$ cat src/rtl/muldiv_seq_pkg.sv
// muldiv_seq_pkg: opcode codes, latched-op record and decode helpers for the mul/div unit
package muldiv_seq_pkg;

    localparam logic [4:0] ALUOP_MULT  = 5'd24;
    localparam logic [4:0] ALUOP_MULTU = 5'd25;
    localparam logic [4:0] ALUOP_DIV   = 5'd26;
    localparam logic [4:0] ALUOP_DIVU  = 5'd27;

    typedef struct packed {
        logic div;
        logic s0;
        logic s1;
    } op_t;

    function automatic logic is_muldiv(input logic [4:0] op);
        return op inside {ALUOP_MULT, ALUOP_MULTU, ALUOP_DIV, ALUOP_DIVU};
    endfunction

    function automatic logic is_signed(input logic [4:0] op);
        return op == ALUOP_MULT || op == ALUOP_DIV;
    endfunction

    function automatic logic is_div(input logic [4:0] op);
        return op == ALUOP_DIV || op == ALUOP_DIVU;
    endfunction

endpackage

$ cat src/rtl/muldiv_seq_if.sv
// muldiv_seq_if: issue, MTHI/MTLO and result signals between the core controller and the mul/div unit
interface muldiv_seq_if #(parameter int WIDTH = 32);

    logic             start_i;
    logic [4:0]       aluop_i;
    logic [WIDTH-1:0] src0_i;
    logic [WIDTH-1:0] src1_i;
    logic             wr_hi_i;
    logic             wr_lo_i;
    logic [WIDTH-1:0] wdata_i;
    logic             busy_o;
    logic             done_o;
    logic [WIDTH-1:0] hi_o;
    logic [WIDTH-1:0] lo_o;

    modport master (
        output start_i, aluop_i, src0_i, src1_i, wr_hi_i, wr_lo_i, wdata_i,
        input  busy_o, done_o, hi_o, lo_o
    );

    modport slave (
        input  start_i, aluop_i, src0_i, src1_i, wr_hi_i, wr_lo_i, wdata_i,
        output busy_o, done_o, hi_o, lo_o
    );

endinterface

$ cat src/rtl/muldiv_seq_step.sv
// muldiv_seq_step: one shift-add multiply or restoring divide iteration on the 2*WIDTH accumulator
module muldiv_seq_step #(
    parameter int WIDTH = 32
) (
    input  logic               i_div,
    input  logic [2*WIDTH-1:0] i_acc,
    input  logic [WIDTH-1:0]   i_opnd,
    output logic [2*WIDTH-1:0] o_acc
);

    logic [WIDTH:0]   w_sum;
    logic [WIDTH:0]   w_trial;
    logic [WIDTH-1:0] w_sub;
    logic             w_nb;

    // mul: add multiplicand to upper half when the multiplier LSB is set, then shift right with carry;
    // div: shift remainder left, subtract divisor when it fits, shift in the quotient bit
    always_comb begin
        w_sum   = {1'b0, i_acc[2*WIDTH-1:WIDTH]} + (i_acc[0] ? {1'b0, i_opnd} : '0);
        w_trial = i_acc[2*WIDTH-1:WIDTH-1];
        w_nb    = w_trial >= {1'b0, i_opnd};
        w_sub   = w_trial[WIDTH-1:0] - i_opnd;
        o_acc   = i_div ? {w_nb ? w_sub : w_trial[WIDTH-1:0], i_acc[WIDTH-2:0], w_nb}
                        : {w_sum, i_acc[WIDTH-1:1]};
    end

endmodule

$ cat src/rtl/muldiv_seq.sv
// muldiv_seq: iterative 1-bit-per-cycle MULT/MULTU/DIV/DIVU engine owning the HI/LO pair
module muldiv_seq
    import muldiv_seq_pkg::*;
#(
    parameter int WIDTH = 32,
    parameter int CNT_W = 5
) (
    input  logic         clk_i,
    input  logic         rst_i,
    muldiv_seq_if.slave  bus
);

    typedef enum logic [1:0] {IDLE, RUN, FIX, DONE} state_t;

    state_t             r_state;
    state_t             w_next;
    logic [CNT_W-1:0]   r_cnt;
    logic [2*WIDTH-1:0] r_acc;
    logic [2*WIDTH-1:0] w_step;
    logic [2*WIDTH-1:0] w_prod;
    logic [WIDTH-1:0]   r_opnd;
    logic [WIDTH-1:0]   r_hi;
    logic [WIDTH-1:0]   r_lo;
    logic [WIDTH-1:0]   w_a0;
    logic [WIDTH-1:0]   w_a1;
    logic [WIDTH-1:0]   w_q;
    logic [WIDTH-1:0]   w_r;
    op_t                r_op;
    op_t                w_op;
    logic               w_go;
    logic               w_last;

    assign w_go   = r_state == IDLE && bus.start_i && is_muldiv(bus.aluop_i);
    assign w_op   = '{div: is_div(bus.aluop_i),
                      s0:  is_signed(bus.aluop_i) & bus.src0_i[WIDTH-1],
                      s1:  is_signed(bus.aluop_i) & bus.src1_i[WIDTH-1]};
    assign w_a0   = w_op.s0 ? -bus.src0_i : bus.src0_i;
    assign w_a1   = w_op.s1 ? -bus.src1_i : bus.src1_i;
    assign w_last = r_cnt == CNT_W'(WIDTH - 1);
    assign w_prod = (r_op.s0 ^ r_op.s1) ? -r_acc : r_acc;
    assign w_q    = (r_op.s0 ^ r_op.s1) ? -r_acc[WIDTH-1:0] : r_acc[WIDTH-1:0];
    assign w_r    = r_op.s0 ? -r_acc[2*WIDTH-1:WIDTH] : r_acc[2*WIDTH-1:WIDTH];

    assign bus.busy_o = r_state != IDLE;
    assign bus.done_o = r_state == DONE;
    assign bus.hi_o   = r_hi;
    assign bus.lo_o   = r_lo;

    muldiv_seq_step #(.WIDTH(WIDTH)) u_step (
        .i_div  (r_op.div),
        .i_acc  (r_acc),
        .i_opnd (r_opnd),
        .o_acc  (w_step)
    );

    // state register
    always_ff @(posedge clk_i) begin
        if (rst_i) r_state <= IDLE;
        else       r_state <= w_next;
    end

    // next state: accept in IDLE, iterate WIDTH times, one fix-up cycle, one done cycle
    always_comb begin
        w_next = r_state;
        case (r_state)
            IDLE:    w_next = w_go ? RUN : IDLE;
            RUN:     w_next = w_last ? FIX : RUN;
            FIX:     w_next = DONE;
            default: w_next = IDLE;
        endcase
    end

    // operand latch, iteration, signed fix-up into HI/LO, and MTHI/MTLO while idle
    always_ff @(posedge clk_i) begin
        if (rst_i) begin
            r_cnt  <= '0;
            r_acc  <= '0;
            r_opnd <= '0;
            r_op   <= '0;
            r_hi   <= '0;
            r_lo   <= '0;
        end else begin
            if (w_go) begin
                r_op   <= w_op;
                r_cnt  <= '0;
                r_acc  <= {{WIDTH{1'b0}}, w_op.div ? w_a0 : w_a1};
                r_opnd <= w_op.div ? w_a1 : w_a0;
            end else if (r_state == RUN) begin
                r_acc <= w_step;
                r_cnt <= r_cnt + 1'b1;
            end
            if (r_state == FIX) begin
                r_hi <= r_op.div ? w_r : w_prod[2*WIDTH-1:WIDTH];
                r_lo <= r_op.div ? w_q : w_prod[WIDTH-1:0];
            end else if (r_state == IDLE && !w_go) begin
                if (bus.wr_hi_i) r_hi <= bus.wdata_i;
                if (bus.wr_lo_i) r_lo <= bus.wdata_i;
            end
        end
    end

endmodule

$ cat src/flat_wrapper.sv
// flat-port wrapper written by rule: the top's interface ports become plain ports
module muldiv_seq_flat import muldiv_seq_pkg::*;
#(
    parameter int WIDTH = 32,
    parameter int CNT_W = 5
)
  (clk_i, rst_i, bus_start_i, bus_aluop_i, bus_src0_i, bus_src1_i, bus_wr_hi_i, bus_wr_lo_i, bus_wdata_i, bus_busy_o, bus_done_o, bus_hi_o, bus_lo_o);
  muldiv_seq_if #(.WIDTH(WIDTH)) bus_i ();
  input  logic clk_i;
  input  logic rst_i;
  input wire logic [$bits(bus_i.start_i)-1:0] bus_start_i;
  input wire logic [$bits(bus_i.aluop_i)-1:0] bus_aluop_i;
  input wire logic [$bits(bus_i.src0_i)-1:0] bus_src0_i;
  input wire logic [$bits(bus_i.src1_i)-1:0] bus_src1_i;
  input wire logic [$bits(bus_i.wr_hi_i)-1:0] bus_wr_hi_i;
  input wire logic [$bits(bus_i.wr_lo_i)-1:0] bus_wr_lo_i;
  input wire logic [$bits(bus_i.wdata_i)-1:0] bus_wdata_i;
  output wire logic [$bits(bus_i.busy_o)-1:0] bus_busy_o;
  output wire logic [$bits(bus_i.done_o)-1:0] bus_done_o;
  output wire logic [$bits(bus_i.hi_o)-1:0] bus_hi_o;
  output wire logic [$bits(bus_i.lo_o)-1:0] bus_lo_o;
  assign bus_i.start_i = bus_start_i;
  assign bus_i.aluop_i = bus_aluop_i;
  assign bus_i.src0_i = bus_src0_i;
  assign bus_i.src1_i = bus_src1_i;
  assign bus_i.wr_hi_i = bus_wr_hi_i;
  assign bus_i.wr_lo_i = bus_wr_lo_i;
  assign bus_i.wdata_i = bus_wdata_i;
  assign bus_busy_o = bus_i.busy_o;
  assign bus_done_o = bus_i.done_o;
  assign bus_hi_o = bus_i.hi_o;
  assign bus_lo_o = bus_i.lo_o;
  muldiv_seq #(.WIDTH(WIDTH), .CNT_W(CNT_W)) u_core (.clk_i(clk_i), .rst_i(rst_i), .bus(bus_i));
endmodule
$ cat config.mk
export PLATFORM = asap7
export DESIGN_NAME = muldiv_seq_flat
export DESIGN_NICKNAME = d
export VERILOG_FILES = /design/src/rtl/muldiv_seq_pkg.sv /design/src/rtl/muldiv_seq_if.sv /design/src/rtl/muldiv_seq_step.sv /design/src/rtl/muldiv_seq.sv /design/src/flat_wrapper.sv
export SDC_FILE = /design/constraint.sdc
export NUM_CORES = 1
export LEC_CHECK = 0
export BUFFER_PORTS_ARGS = -buffer_cell BUFx4_ASAP7_75t_R
export CORE_AREA = 2 2 26 20.3
export CORNER = TC
export CTS_CLUSTER_SIZE = 28
export DETAILED_ROUTE_END_ITERATION = 8
export DIE_AREA = 0 0 28 22.3
export PLACE_DENSITY = 0.83
export SYNTH_ARGS = -nofsm -noshare
export SYNTH_HDL_FRONTEND = slang
export SYNTH_SLANG_ARGS = --single-unit
$ cat constraint.sdc
# times in ps, capacitances in fF
create_clock -name clk_i -period 1505 [get_ports clk_i]
set_input_delay 301 -clock clk_i [delete_from_list [all_inputs] [get_ports clk_i]]
set_output_delay 301 -clock clk_i [all_outputs]
set_load 3 [all_outputs]
==> impl_metrics.env <==
export IMPL_num_rows=67
export IMPL_synthSimpleGateAreaFrac_pct=23.14
export IMPL_postCtsSetupBuffers=0
export IMPL_die_area_sq_um=624.4
export IMPL_drive_gt1_share_pct=46.67
export IMPL_cts_made_buffers=17
export IMPL_synthMostInstantiatedCell="AO21x1"
export IMPL_syn_area_per_cell_sq_um=0.1187
export IMPL_cp_slowest_cell="OR5x1"
export IMPL_hold_viol_final=0
export IMPL_synth_xor_area_share_pct=16.41
export IMPL_power_frac_seq_pct=29.4
export IMPL_maxCapViolCount=0
export IMPL_drtAntennaViolNets=0
export IMPL_wirelength_microns=7697
export IMPL_synth_comb_area_leader="compound AO/OA/AOI/OAI gates"
export IMPL_gp_congestion=0.6363
export IMPL_crit_top_cell="OR4x1"
export IMPL_synth_seq_cells=170
export IMPL_synth_top_area_cell="DFFHQNx1"
export IMPL_io_buffer_count=171
export IMPL_switching_power_mw=0.1822
export IMPL_yosysTopAreaCellShare_pct=19.00
export IMPL_crit_buf_inv=1
export IMPL_wl_per_cell_microns=3.264
export IMPL_path_clk_slew_ps=17
export IMPL_yosys_most_used_dff="DFFHQNx1"
export IMPL_synth_fa_ha_area_share_pct=2.269
export IMPL_slowest_delay_ps=65
export IMPL_die_h_microns=22.30
export IMPL_grt_max_degree=76
export IMPL_min_path_type="flip-flop to flip-flop"
export IMPL_grt_setup_unrepaired="no"
export IMPL_ys_seq_area_share_pct=19.00
export IMPL_grt_first_pass_wirelength_microns=11130
export IMPL_leakage_nw=274.7
export IMPL_cp_top_family="simple AND/OR/NAND/NOR gates"
export IMPL_cts_repair_resized=0
export IMPL_cp_max_fo=6
export IMPL_post_route_min_period_ps=713.1
export IMPL_hold_ws_ps=58.83
export IMPL_setup_tns_ps=0
export IMPL_yosysWarnings=1
export IMPL_viasPerCell=9.385
export IMPL_grt_usage_pct=14.13
export IMPL_start_util_pct=60.30
export IMPL_syn_to_final_growth_pct=6.482
export IMPL_drt_iter0_drc=717
export IMPL_run_status="completed"
export IMPL_critPathRequiredTime_ps=1560
export IMPL_diodes=0
export IMPL_power_frac_clock_pct=29.6
export IMPL_async_reset_ff_share_pct=0
export IMPL_slew_viol_final=0
export IMPL_htreeDepth=4
export IMPL_io_pins=172
export IMPL_fp_dieW_microns=28
export IMPL_worst_setup_path_end_kind="flip-flop"
export IMPL_clk_latency_ps=84
export IMPL_synth_compound_area_share_pct=31.18
export IMPL_cts_root_buf="BUFx8"
export IMPL_hold_buffers=0
export IMPL_vias=22130
export IMPL_synthTopCellsByArea="DFFHQNx1 19%, XNOR2x2 14%, AO21x1 7.9%"
export IMPL_drt_first_pass_iters=5
export IMPL_finalCritPeriodShare_pct=47.39
export IMPL_max_slew_margin_rel_pct=15.50
export IMPL_cts_tree="built"
export IMPL_clock_path_buffers=2
export IMPL_gr_total_overflow=0
export IMPL_p_int_mw=0.3609
export IMPL_fmax_ghz=1.402
export IMPL_final_nets=2319
export IMPL_syn_area_sq_um=260.9
export IMPL_fin_area_sq_um=277.9
export IMPL_ir_drop_mv=1.117
export IMPL_start_kind="input port"
export IMPL_drc=0
export IMPL_p_sw_share_pct=33.53
export IMPL_setup_viol=0
export IMPL_share_comb_of_total_power_pct=41.0
export IMPL_dp_hpwl_microns=5934
export IMPL_critPathArrivalTime_ps=768
export IMPL_syn_inst=2198
export IMPL_grt_pass1_vias=18519
export IMPL_placed_area_sq_um=269.6
export IMPL_core_area_sq_um=432.7
export IMPL_synth_cell_types=41
export IMPL_crit_chain="BUFx4 -> OR5x1 -> OR5x1 -> OR3x1 -> OR4x1 -> OR2x2 -> OR4x1 -> OR4x1 -> AO21x1 -> OR2x2 -> OA211x2 -> AOI211x1"
export IMPL_clkSinkCount=170
export IMPL_fin_worst_skew_ps=8.718
export IMPL_p_per_area_nw_per_um2=1956
export IMPL_critical_path_class="input port to flip-flop"
export IMPL_syn_num_nets=2306
export IMPL_synthTopCellsByCount="236 x AO21x1, 224 x XNOR2x2, 184 x BUFx2"
export IMPL_worstMarginPinSlew_ps=270.4
-- flip-flops by register name, indices dropped and copies added (netlist names) --
signal and flops:
u_core.r_op 3, u_core.r_state 2, u_core.bus.lo_o 32, u_core.r_acc 64
u_core.bus.hi_o 32, u_core.r_cnt 5, u_core.r_opnd 32
-- per-stage QoR --
stage,power [mW],worst slack [ps],util (%),cells
3_5_place_dp,0.3820,726.0,62.29,2325
4_1_cts,0.5389,799.8,64.17,2357
5_1_grt,0.5529,789.5,64.21,2358
6_report,0.5433,791.9,64.21,2358
3_3_place_gp,0.3801,734.5,62.25,2324
2_1_floorplan,0.3453,773.0,-,2198
-- cell type report --
| cell class | count | area [sq um] |
|---|---|---|
| fillers | 2157 | 154.9 |
| inverters | 164 | 7.203 |
| repair buffers | 181 | 18.50 |
| clock inverters | 10 | 1.793 |
| flip-flops and latches | 170 | 49.62 |
| clock buffers | 22 | 6.342 |
| multi-input cells | 1677 | 190.5 |
| well taps | 134 | 3.907 |
-- power groups by stage --
stage / clock network (mW) / registers (mW) / logic, mW
after detailed placement: 0 / 0.163 / 0.219
after CTS: 0.160 / 0.159 / 0.220
final: 0.161 / 0.160 / 0.223
after global routing: 0.164 / 0.160 / 0.229
after floorplan: 0 / 0.154 / 0.191
after global placement: 0 / 0.163 / 0.217
-- metal layers --
layer	wire length [microns]	track usage, %
M3	3316	25.20
M5	264	3.283
M7	3	0.06244
M2	2506	33.12
M6	12	0.05845
M4	1592	7.599
-- path summary, 6_finish.rpt --
path	startpoint	end	slack [ps]	cells after the start
setup / recovery	bus_src0_i[3]	u_core.r_acc[31]$_SDFFE_PP0P_	792	12
hold reg to reg	u_core.bus.lo_o[8]$_SDFFE_PP0P_	u_core.bus.lo_o[8]$_SDFFE_PP0P_	59	1
hold / removal	u_core.bus.lo_o[8]$_SDFFE_PP0P_	u_core.bus.lo_o[8]$_SDFFE_PP0P_	59	1
setup reg to reg	u_core.r_acc[0]$_SDFFE_PP0P_	u_core.r_acc[61]$_SDFFE_PP0P_	897	13
-- cells in the final DEF (no fill, tap or decap), types with 9 or more instances in the layout --
cell type	instances
AO21x1	236
XNOR2x2	224
BUFx4	171
DFFHQNx1	168
INVx1	162
AND2x2	159
OA211x2	116
OA21x2	109
NAND2x1	101
NOR2x1	93
AND3x1	73
OR3x1	70
OR2x2	68
XOR2x2	43
MAJx2	42
AO221x1	40
AND4x1	40
AOI211x1	37
AOI21x1	36
OR4x1	24
OAI21x1	19
AO222x2	17
OA222x2	17
AO32x1	17
AND5x1	16
BUFx16f	16
OA22x2	15
OR5x1	13
AO22x1	10
OAI22x1	9
-- kinds of logic (layout without fill, tap and decap cells) --
logic type / Yosys count / in the layout
AO/OA/AOI/OAI: 702 / 702
AND/OR/NAND/NOR: 664 / 664
adder cells (fa/ha/maj): 44 / 44
flip-flops: 170 / 170
XOR/XNOR: 267 / 267
buffers and inverters: 351 / 377
Note: power is estimated with default switching activity, not from simulation.
